## src/rtl/player_controller.sv

```systemverilog
// Player sprite controller: synchronized buttons, frame-rate movement with
// screen clamping, and a three-phase attack sequence counted in frames.
module player_controller #(
    parameter logic [9:0] X_INIT  = 10'd100,
    parameter logic [9:0] Y_INIT  = 10'd200,
    parameter logic [9:0] SPEED   = 10'd3,
    parameter logic [9:0] X_MAX   = 10'd576,
    parameter int         STARTUP = 5,
    parameter int         ACTIVE  = 2,
    parameter int         RECOVER = 16
) (
    input  logic       clk,
    input  logic       rst_n,
    input  logic       frame_tick,
    input  logic       btn_left,
    input  logic       btn_right,
    input  logic       btn_attack,
    output logic [9:0] x_pos,
    output logic [9:0] y_pos,
    output logic [2:0] state,
    output logic       attacking,
    output logic [4:0] attack_frame
);

    typedef enum logic [2:0] {
        IDLE        = 3'd0,
        MOVE_L      = 3'd1,
        MOVE_R      = 3'd2,
        ATK_START   = 3'd4,
        ATK_ACTIVE  = 3'd5,
        ATK_RECOVER = 3'd6
    } state_t;

    localparam logic [5:0] END_START   = 6'(STARTUP + 1);
    localparam logic [5:0] END_ACTIVE  = 6'(STARTUP + ACTIVE + 1);
    localparam logic [5:0] END_RECOVER = 6'(STARTUP + ACTIVE + RECOVER + 1);

    state_t     st, st_nxt;
    logic [9:0] x_nxt;
    logic [4:0] af_nxt;
    logic [2:0] sync1, sync2;   // {attack, right, left}
    logic       atk_prev;
    logic       left, right, atk_req;
    logic [5:0] af_inc;
    logic [10:0] x_sum;

    always_ff @(posedge clk or negedge rst_n) begin
        if (!rst_n) begin
            sync1 <= '0;
            sync2 <= '0;
        end else begin
            sync1 <= {btn_attack, btn_right, btn_left};
            sync2 <= sync1;
        end
    end

    // Edge detection is per frame, so the previous level is sampled only on ticks
    always_ff @(posedge clk or negedge rst_n) begin
        if (!rst_n)
            atk_prev <= 1'b0;
        else if (frame_tick)
            atk_prev <= sync2[2];
    end

    assign left    = sync2[0];
    assign right   = sync2[1];
    assign atk_req = sync2[2] & ~atk_prev;
    assign af_inc  = {1'b0, attack_frame} + 6'd1;
    assign x_sum   = {1'b0, x_pos} + {1'b0, SPEED};

    always_comb begin
        st_nxt = st;
        x_nxt  = x_pos;
        af_nxt = attack_frame;
        case (st)
            IDLE, MOVE_L, MOVE_R: begin
                if (atk_req) begin
                    st_nxt = ATK_START;
                    af_nxt = 5'd1;
                end else if (left && !right) begin
                    st_nxt = MOVE_L;
                    x_nxt  = (x_pos < SPEED) ? 10'd0 : x_pos - SPEED;
                end else if (right && !left) begin
                    st_nxt = MOVE_R;
                    x_nxt  = (x_sum > {1'b0, X_MAX}) ? X_MAX : x_sum[9:0];
                end else begin
                    st_nxt = IDLE;
                end
            end
            ATK_START: begin
                af_nxt = af_inc[4:0];
                if (af_inc == END_START) st_nxt = ATK_ACTIVE;
            end
            ATK_ACTIVE: begin
                af_nxt = af_inc[4:0];
                if (af_inc == END_ACTIVE) st_nxt = ATK_RECOVER;
            end
            ATK_RECOVER: begin
                if (af_inc == END_RECOVER) begin
                    st_nxt = IDLE;
                    af_nxt = 5'd0;
                end else begin
                    af_nxt = af_inc[4:0];
                end
            end
            default: begin
                st_nxt = IDLE;
                af_nxt = 5'd0;
            end
        endcase
    end

    always_ff @(posedge clk or negedge rst_n) begin
        if (!rst_n) begin
            st           <= IDLE;
            x_pos        <= X_INIT;
            attack_frame <= 5'd0;
        end else if (frame_tick) begin
            st           <= st_nxt;
            x_pos        <= x_nxt;
            attack_frame <= af_nxt;
        end
    end

    assign state     = st;
    assign attacking = (st == ATK_START) || (st == ATK_ACTIVE) || (st == ATK_RECOVER);
    assign y_pos     = Y_INIT;

endmodule

```

## config.mk

```make
export PLATFORM = asap7
export DESIGN_NAME = player_controller
export DESIGN_NICKNAME = d
export VERILOG_FILES = /design/src/rtl/player_controller.sv
export SDC_FILE = /design/constraint.sdc
export NUM_CORES = 1
export LEC_CHECK = 0
export ABC_AREA = 1
export BUFFER_PORTS_ARGS = -buffer_cell BUFx2_ASAP7_75t_R
export CORE_MARGIN = 3
export CORE_UTILIZATION = 30
export CORNER = BC
export DETAILED_ROUTE_END_ITERATION = 8
export PLACE_DENSITY_LB_ADDON = 0.25
export SLEW_MARGIN = 20
export SYNTH_ARGS = -nofsm -noshare
export SYNTH_HDL_FRONTEND = slang
export SYNTH_SLANG_ARGS = --single-unit
```

## constraint.sdc

```tcl
# times in ps, capacitances in fF
create_clock -name clk -period 210 [get_ports clk]
set_input_delay 31.5 -clock clk [delete_from_list [all_inputs] [get_ports clk]]
set_output_delay 31.5 -clock clk [all_outputs]
set_load 0.5 [all_outputs]
```

==> results of run 1 <==
worst max-delay path: cells and delay by family, from the launching register on:
| family | cells | cell delay, ps |
|---|---|---|
| AND/OR/NAND/NOR | 3 | 52 |
| flip-flops | 1 | 60 |
| AO/OA/AOI/OAI | 3 | 34 |
| buffers and inverters | 2 | 38 |
kinds of logic (layout without fill, tap and decap cells):
logic type | count (synthesis) | in the layout | synth area share (%)
AND/OR/NAND/NOR | 70 | 70 | 26.9
AO/OA/AOI/OAI | 54 | 54 | 21.1
buffers and inverters | 52 | 102 | 12.0
flip-flops | 25 | 25 | 33.4
XOR/XNOR | 11 | 11 | 6.22
other | 2 | 35 | 0.308
per-stage QoR:
stage | power, mW | util (%) | std cells
5_1_grt | 1.45 | 39.1 | 367
3_5_place_dp | 1.25 | 37.3 | 347
3_3_place_gp | 1.25 | 37.3 | 347
4_1_cts | 1.35 | 38.3 | 359
2_1_floorplan | 1.06 | - | 247
6_report | 1.38 | 39.1 | 367
layout make-up:
| cell class | instances | area (um^2) |
|---|---|---|
| inverters | 34 | 1.66 |
| well taps | 70 | 2.04 |
| flip-flops and latches | 25 | 9.48 |
| multi-input cells | 135 | 15.4 |
| clock buffers | 3 | 0.219 |
| fillers | 501 | 55.6 |
| repair buffers | 64 | 5.28 |
| clock inverters | 1 | 0.102 |
| tie cells | 35 | 1.53 |
where the power goes:
group	total, mW	leakage (nW)	internal [mW]	switching (mW)
Clock	0.0879	0.212	0.0243	0.0636
Sequential	0.321	2.91	0.252	0.0694
Combinational	0.967	15.3	0.470	0.497
synth_stat cells, types with 3 or more instances:
cell type,number
XOR2x2,11
NOR2x2,3
OA21x2,4
BUFx6f,5
AO21x1,9
DFFASRHQNx1,25
NAND2x1,14
AOI21x1,25
NOR2x1,26
NAND3x1,8
INVx2,9
OAI21x1,10
NAND2x2,4
BUFx2,10
INVx1,24
AND2x2,4
flip-flops by register name, indices dropped and copies added, names as in the netlist:
signal        cells
atk_prev          1
state             3
sync1             3
sync2             3
attack_frame      5
x_pos            10
repair_timing:
action                                  CTS  global route
setup buffers                             2             8
pin swaps                                 0             3
endpoints found under the setup margin    5             8
gates resized for setup                   0             1
hold buffers                              6             0
endpoints found under the hold margin     3             0
path summary, 6_finish.rpt:
check	start	to	slack, ps	cells past startpoint
max	x_pos[0]$_DFFE_PN0P_	x_pos[6]$_DFFE_PN1P_	8	8
min	rst_n	x_pos[1]$_DFFE_PN0P_	0.7	1
max reg2reg	x_pos[0]$_DFFE_PN0P_	x_pos[6]$_DFFE_PN1P_	8	8
min reg2reg	sync1[1]$_DFF_PN0_	sync2[1]$_DFF_PN0_	31	1
max in group asynchronous	rst_n	x_pos[2]$_DFFE_PN1P_	168	1
min in group clk	frame_tick	atk_prev$_DFFE_PN0P_	4	2
per-layer routing:
layer	part of all wire [%]	global-route usage, %
M7	0	0
M6	0	0
M5	2.8	0.579
M4	11	1.81
M3	49	6.39
M2	36	5.87
==> flow_metrics.py, run 1 <==
metrics = {
    "outcome": {
        "outcome": "finished, final reports clean",
    },
    "logic_synthesis": {
        "synthesis.area_per_instance_um2": 0.133,
        "synth_area_um2": 28.4,
        "synth-async-reset-ratio_pct": 100,
        "netlist.area_leader.share_pct": 33.4,
        "synth_top_area_cell": "DFFASRHQNx1",
        "syn_inst": 214,
        "seq_area_frac_synth_pct": 33.4,
        "synth_seq_cells": 25,
        "post_synth_num_cell_types": 33,
        "yosysWarnings": 1,
        "synth_area_leaders": "DFFASRHQNx1 33%, AOI21x1 10%, NOR2x1 8.0%, XOR2x2 6.2%, NAND3x1 4.5%",
        "ys.flop_type": "DFFASRHQNx1",
    },
    "hold_path": {
        "hp-class": "input port to asynchronous set/reset pin",
    },
    "die": {
        "pin_count": 35,
        "dieArea_um2": 247,
        "coreArea_um2": 91.3,
        "start_util_pct": 31.0,
        "die_y_um": 15.7,
        "placementRows": 35,
        "die_w_um": 15.7,
    },
    "sta": {
        "final_hold_viol_count": 0,
        "post-route-period-util_pct": 96.0,
        "setup_viol": 0,
        "holdWs_ps": 0.713,
        "fmax_mhz": 4960,
        "tightestPinTransition_ps": 90.8,
        "skew_ps": 4.83,
        "setup_slack_ps": 8.38,
        "final_max_slew_viol_count": 0,
        "tns_ps": 0,
        "rsz0062_at_grt": "no",
        "relSlewSlack_pct": 71.6,
        "min_period_ps": 202,
    },
    "routing": {
        "wl_m2_um": 223,
        "dr_wl_m3_um": 302,
        "drtAntennaViolNets": 0,
        "first_pass_iters": 3,
        "wl_m4_um": 69,
        "vias": 1996,
        "viasPerCell": 5.44,
        "first_iter_violations": 38,
        "postRouteWirelength_um": 612,
        "drcViolationCount": 0,
        "wl_per_cell_um": 1.67,
    },
    "critical_path": {
        "arrival_ps": 227,
        "cp_max_fo": 8,
        "slowest_delay_ps": 60,
        "end_kind": "flop",
        "cp.required_ps": 236,
        "critPathKind": "flop to flop",
        "critPathLaunchType": "flop",
        "cp_cell_sequence": "BUFx3 -> OAI21x1 -> NOR3x1 -> AND4x1 -> AOI21x1 -> BUFx6f -> NOR2x1 -> OAI21x1",
        "crit_top_cell": "OAI21x1",
        "critPathSlowestCell": "DFFASRHQNx1",
    },
    "clocking": {
        "clk_path_buf_depth": 2,
        "cts_made_buffers": 3,
        "cts.sinks": 25,
        "cts_tree": "built",
        "cts_max_level": 1,
        "ctsRootBufferMaster": "BUFx2",
        "insertion_delay_ps": 40,
        "clk_pin_slew_ps": 38,
    },
    "layout": {
        "layout-drive-gt1-share_pct": 37.4,
        "area_delta_synth_final_pct": 26.1,
        "final_common_cell": "BUFx2",
        "final_cell_mix": "33 x BUFx2, 32 x BUFx3, 28 x TIEHIx1, 26 x NOR2x1",
        "diodes": 0,
        "final_nets": 304,
        "final_area_um2": 35.8,
    },
    "grt": {
        "grt_pass1_wl_um": 960,
        "grt_usage_pct": 3.03,
        "gr-total-overflow": 0,
        "grt_max_degree": 26,
        "grt_pass1_vias": 1879,
    },
    "run": {
        "maxCapViolCount": 0,
    },
    "pwr": {
        "p_leak_nw": 18.4,
        "ir_drop_mv": 8.68,
        "p_per_area_nw_per_um2": 38500,
    },
    "placed_design": {
        "place_congestion": 0.529,
        "dpl-instance-area_um2": 34.1,
        "place_ws_ps": 6.00,
        "hpwl_um": 499,
        "port_buffers": 24,
    },
}
(Power assumes the default switching activity.)
==> run 2: changes to the inputs <==
--- a/config.mk
+++ b/config.mk
@@ -12,6 +12,7 @@
 export CORNER = BC
 export DETAILED_ROUTE_END_ITERATION = 8
 export PLACE_DENSITY_LB_ADDON = 0.25
+export RECOVER_POWER = 100
 export SLEW_MARGIN = 20
 export SYNTH_ARGS = -nofsm -noshare
 export SYNTH_HDL_FRONTEND = slang
==> run 2 against run 1 <==
Non-clock buffer count is the same. Sequential power is essentially flat. Clock skew is essentially flat. Critical path type unchanged. Critical endpoint is now x_pos[5]$_DFFE_PN1P_. Largest power group unchanged.
==> flow_metrics.py, run 2 (synthesis results as in run 1) <==
metrics = {
    "outcome": {
        "outcome": "finished, final reports clean",
    },
    "critical_path": {
        "arrival_ps": 230,
        "cp_max_fo": 5,
        "critPathKind": "flop to flop",
        "critPathLaunchType": "flop",
        "end_kind": "flop",
        "cp.required_ps": 239,
    },
    "sta": {
        "final_max_slew_viol_count": 0,
        "tns_ps": 0,
        "tightestPinTransition_ps": 90.8,
        "rsz0062_at_grt": "no",
        "relSlewSlack_pct": 71.6,
        "fmax_mhz": 4970,
        "setup_viol": 0,
        "setup_slack_ps": 8.64,
        "min_period_ps": 201,
        "post-route-period-util_pct": 95.9,
        "skew_ps": 4.80,
        "final_hold_viol_count": 0,
    },
    "routing": {
        "drtAntennaViolNets": 0,
        "viasPerCell": 5.42,
        "postRouteWirelength_um": 611,
        "first_iter_violations": 38,
        "vias": 1990,
        "first_pass_iters": 3,
        "drcViolationCount": 0,
        "wl_per_cell_um": 1.66,
    },
    "clocking": {
        "cts.sinks": 25,
        "clk_pin_slew_ps": 35,
        "cts_tree": "built",
        "insertion_delay_ps": 40,
        "ctsRootBufferMaster": "BUFx2",
        "cts_max_level": 1,
        "cts_made_buffers": 3,
        "clk_path_buf_depth": 2,
    },
    "grt": {
        "grt_pass1_vias": 1879,
        "grt_pass1_wl_um": 960,
        "gr-total-overflow": 0,
        "grt_usage_pct": 3.03,
        "grt_max_degree": 26,
    },
    "placed_design": {
        "port_buffers": 24,
        "place_ws_ps": 6.00,
        "place_congestion": 0.529,
        "hpwl_um": 499,
        "place_inst": 347,
    },
    "die": {
        "die_w_um": 15.7,
        "dieArea_um2": 247,
        "coreArea_um2": 91.3,
        "pin_count": 35,
        "start_util_pct": 31.0,
        "placementRows": 35,
        "die_y_um": 15.7,
    },
    "layout": {
        "final_common_cell": "BUFx2",
        "final_nets": 304,
        "largest_register_ffs": 10,
        "top_regs": "x_pos: 10 flops, attack_frame: 5 flops",
        "final_cells": 367,
        "diodes": 0,
        "layout-drive-gt1-share_pct": 37.4,
        "area_delta_synth_final_pct": 25.6,
        "regMostFlops": "x_pos",
        "final_cell_mix": "43 x BUFx2, 28 x TIEHIx1, 26 x NOR2x1, 25 x AOI21x1, 25 x DFFASRHQNx1",
    },
    "run": {
        "maxCapViolCount": 0,
    },
    "pwr": {
        "ir_drop_mv": 8.44,
        "p_per_area_nw_per_um2": 38200,
        "p_leak_nw": 18.2,
    },
    "hold_path": {
        "hp-class": "input port to asynchronous set/reset pin",
    },
}
-- run 2: changes by cell type in the layout (fill, tap and decap cells not counted) --
cell,delta
BUFx3,-10
BUFx2,+10
-- run 2: layout make-up --
| class | count | area, um^2 |
|---|---|---|
| Fill cell | 503 | 55.7 |
| Tap cell | 70 | 2.04 |
| Clock inverter | 1 | 0.102 |
| Timing Repair Buffer | 64 | 5.13 |
| Sequential cell | 25 | 9.48 |
| Tie cell | 35 | 1.53 |
| Multi-Input combinational cell | 135 | 15.4 |
| Clock buffer | 3 | 0.219 |
| Inverter | 34 | 1.66 |
-- run 2: final timing paths --
| kind | cells past startpoint | slack, ps | startpoint | to |
|---|---|---|---|---|
| setup / recovery | 10 | 9 | x_pos[4]$_DFFE_PN0P_ | x_pos[5]$_DFFE_PN1P_ |
| hold / removal | 1 | 0.8 | rst_n | x_pos[4]$_DFFE_PN0P_ |
| setup reg to reg | 10 | 9 | x_pos[4]$_DFFE_PN0P_ | x_pos[5]$_DFFE_PN1P_ |
| hold reg to reg | 1 | 31 | sync1[1]$_DFF_PN0_ | sync2[1]$_DFF_PN0_ |
| max in group asynchronous | 1 | 168 | rst_n | x_pos[2]$_DFFE_PN1P_ |
| min in group clk | 2 | 4 | frame_tick | atk_prev$_DFFE_PN0P_ |
-- run 2: worst max-delay path: stages (launching register included) --
cell         delay, ps
DFFASRHQNx1         61
NOR2x1              20
NAND2x2             12
NOR2x2              12
INVx4                9
NAND2x2              7
AND2x4              15
AOI21x1             14
BUFx6f              19
NAND3x1              9
AOI21x1              9
-- run 2: through the flow --
stage                     hold WS, ps  util [%]  area (um^2)  power (mW)
after detailed placement         31.5      37.3         34.1        1.25
after floorplan                  5.71         -         29.8        1.06
after CTS                        1.05      38.3         35.0        1.35
after global placement           31.0      37.3         34.1        1.25
final                           0.764      39.0         35.6        1.36
after global routing             1.14      39.0         35.6        1.43
-- run 2: timing repair --
item                                   4_1_cts  5_1_grt
hold buffers                                 6        0
resized for setup                            0        1
pin swaps                                    0        3
setup endpoints to repair                    5        8
endpoints found under the hold margin        3        0
setup buffers                                2        8
-- run 2: where the power goes --
part	leakage, nW	switching [mW]	internal, mW
clock network	0.212	0.0635	0.0243
registers	2.91	0.0683	0.252
logic	15.1	0.497	0.456
total	18.2	0.629	0.732
-- run 2: per-layer routing --
metal	vias to the layer above	global-route usage (%)	wire length (um)
M6	0	0	0
M2	1084	5.87	223
M7	-	0	0
M5	0	0.579	17
M4	21	1.81	69
M3	83	6.39	301
M1	802	-	-
==> run 3: changes to the inputs <==
==> constraint.sdc (replaced) <==
# times in ps, capacitances in fF
create_clock -name clk -period 250 [get_ports clk]
set_input_delay 37.5 -clock clk [delete_from_list [all_inputs] [get_ports clk]]
set_output_delay 37.5 -clock clk [all_outputs]
set_load 0.5 [all_outputs]
==> run 3 against run 2 <==
Power is 25% lower. Fmax decreased by 13%. Worst setup slack better by 8.8 ps. Via count fell by 6.2%. Cell area down 8.5%. Core utilization fell by 3.3 points. Clock power shrank 17%. Critical path depth is 1 lower. Largest power group unchanged.
==> flow_metrics.py, run 3 (synthesis results as in run 1) <==
metrics = {
    "hold_path": {
        "hp-class": "input port to flop",
    },
    "clocking": {
        "cts.sinks": 25,
        "ctsRootBufferMaster": "BUFx2",
        "cts_max_level": 1,
        "clk_path_buf_depth": 2,
        "insertion_delay_ps": 40,
        "cts_tree": "built",
        "cts_made_buffers": 3,
        "clk_pin_slew_ps": 37,
    },
    "routing": {
        "drtAntennaViolNets": 0,
        "drcViolationCount": 0,
        "viasPerCell": 5.55,
        "vias": 1866,
        "first_iter_violations": 43,
        "wl_per_cell_um": 1.73,
        "first_pass_iters": 2,
        "postRouteWirelength_um": 582,
    },
    "critical_path": {
        "arrival_ps": 258,
        "cp-endpoint": "x_pos[0]$_DFFE_PN0P_",
        "reg2reg_from": "x_pos[1]$_DFFE_PN0P_",
        "end_kind": "flop",
        "crit_start": "x_pos[1]$_DFFE_PN0P_",
        "critPathLaunchType": "flop",
        "cp.required_ps": 276,
        "reg2regPathDepth": 9,
        "reg2reg_slack_ps": 17,
        "critPathKind": "flop to flop",
        "timing.rr.end": "x_pos[0]$_DFFE_PN0P_",
        "cp_max_fo": 8,
    },
    "grt": {
        "grt_pass1_wl_um": 918,
        "grt_pass1_vias": 1726,
        "grt_max_degree": 26,
        "grt_usage_pct": 2.88,
        "gr-total-overflow": 0,
    },
    "layout": {
        "area_delta_synth_final_pct": 14.9,
        "seq_area_um2": 9.48,
        "multi_input_area_um2": 15.2,
        "largest_register_ffs": 10,
        "fill_cells": 471,
        "regMostFlops": "x_pos",
        "top_regs": "x_pos: 10 flops, attack_frame: 5 flops",
        "final_area_um2": 32.6,
        "diodes": 0,
        "final_nets": 273,
        "layout-drive-gt1-share_pct": 26.3,
        "utilization_pct": 35.7,
        "final_cell_mix": "32 x BUFx2, 30 x INVx1, 28 x TIEHIx1, 27 x NOR2x1",
        "final_common_cell": "BUFx2",
    },
    "sta": {
        "min_period_ps": 233,
        "fmax_mhz": 4300,
        "skew_ps": 4.94,
        "final_hold_viol_count": 0,
        "post-route-period-util_pct": 93.0,
        "setup_viol": 0,
        "tightestPinTransition_ps": 90.9,
        "final_max_slew_viol_count": 0,
        "rsz0062_at_grt": "no",
        "tns_ps": 0,
        "relSlewSlack_pct": 71.6,
    },
    "die": {
        "dieArea_um2": 247,
        "die_y_um": 15.7,
        "coreArea_um2": 91.3,
        "start_util_pct": 31.0,
        "pin_count": 35,
        "die_w_um": 15.7,
        "placementRows": 35,
    },
    "pwr": {
        "ir_drop_mv": 5.17,
        "finalPower_mw": 1.02,
        "p_sw_uw": 495,
        "pwr-share-clk_pct": 7.2,
        "sw_frac_of_total_pct": 48.4,
        "p_seq_share_pct": 29.7,
        "p_leak_nw": 15.5,
        "internal_power_uw": 528,
        "pwr-share-comb_pct": 63.2,
        "p_per_area_nw_per_um2": 31400,
    },
    "outcome": {
        "outcome": "finished, final reports clean",
    },
    "placed_design": {
        "port_buffers": 24,
        "place_congestion": 0.523,
        "hpwl_um": 475,
        "dpl-instance-area_um2": 32.4,
    },
    "run": {
        "maxCapViolCount": 0,
    },
}
[run 3: cell types whose count changed in the layout (fill, tap and decap cells not counted), sizes merged]
| cell | before | now |
|---|---|---|
| BUF | 67 | 36 |
[run 3: final cells by class]
cell class | count | area share [%]
multi-input cells | 135 | 46.6
clock inverters | 1 | 0.313
well taps | 70 | 6.26
inverters | 34 | 4.83
tie cells | 35 | 4.70
flip-flops and latches | 25 | 29.1
repair buffers | 33 | 7.56
clock buffers | 3 | 0.671
[run 3: stage by stage]
stage                     setup slack [ps]  cells  hold slack, ps
after floorplan                       51.9    247            11.7
after global placement                32.2    329            31.1
after detailed placement              28.0    329            31.1
after CTS                             21.6    336            3.25
after global routing                  7.72    336            1.84
final                                 17.4    336            4.40
[run 3: what timing repair did]
item	in CTS	in global routing
gates resized for setup	0	0
endpoints found under the hold margin	3	0
setup buffers	0	0
hold buffers	3	0
[run 3: critical path: stages, from the launching register on]
cell and delay (ps):
DFFASRHQNx1 71, NAND2x2 24, NAND2x2 11, NOR2x1 17, INVx4 8, NAND2x1 13
OAI21x1 11, AOI21x1 36, AOI21x1 14, OAI21x1 11
[run 3: routing by layer]
metal	routed length, um	global-route usage, %	vias to the layer above
M7	0	0	-
M6	0	0	0
M5	18	0.483	0
M4	59	1.85	19
M3	289	5.76	66
M2	214	5.89	1040
M1	-	-	741
[run 3: how the worst min path moves through the flow]
stage	to	startpoint	slack, ps	cells past startpoint
after floorplan	x_pos[2]$_DFFE_PN1P_	rst_n	12	0
after global placement	sync2[0]$_DFF_PN0_	sync1[0]$_DFF_PN0_	31	1
after global routing	sync1[2]$_DFF_PN0_	btn_attack	2	2
after detailed placement	sync2[1]$_DFF_PN0_	sync1[1]$_DFF_PN0_	31	1
after CTS	sync1[1]$_DFF_PN0_	btn_right	3	2
final	sync1[2]$_DFF_PN0_	btn_attack	4	2
[run 3: power by group through the flow]
stage          Sequential (mW)  Clock (mW)  Combinational [mW]
3_3_place_gp             0.312           0               0.666
3_5_place_dp             0.313           0               0.666
4_1_cts                  0.309      0.0766               0.669
2_1_floorplan            0.267           0               0.626
5_1_grt                  0.309      0.0802               0.686
6_report                 0.303      0.0732               0.646
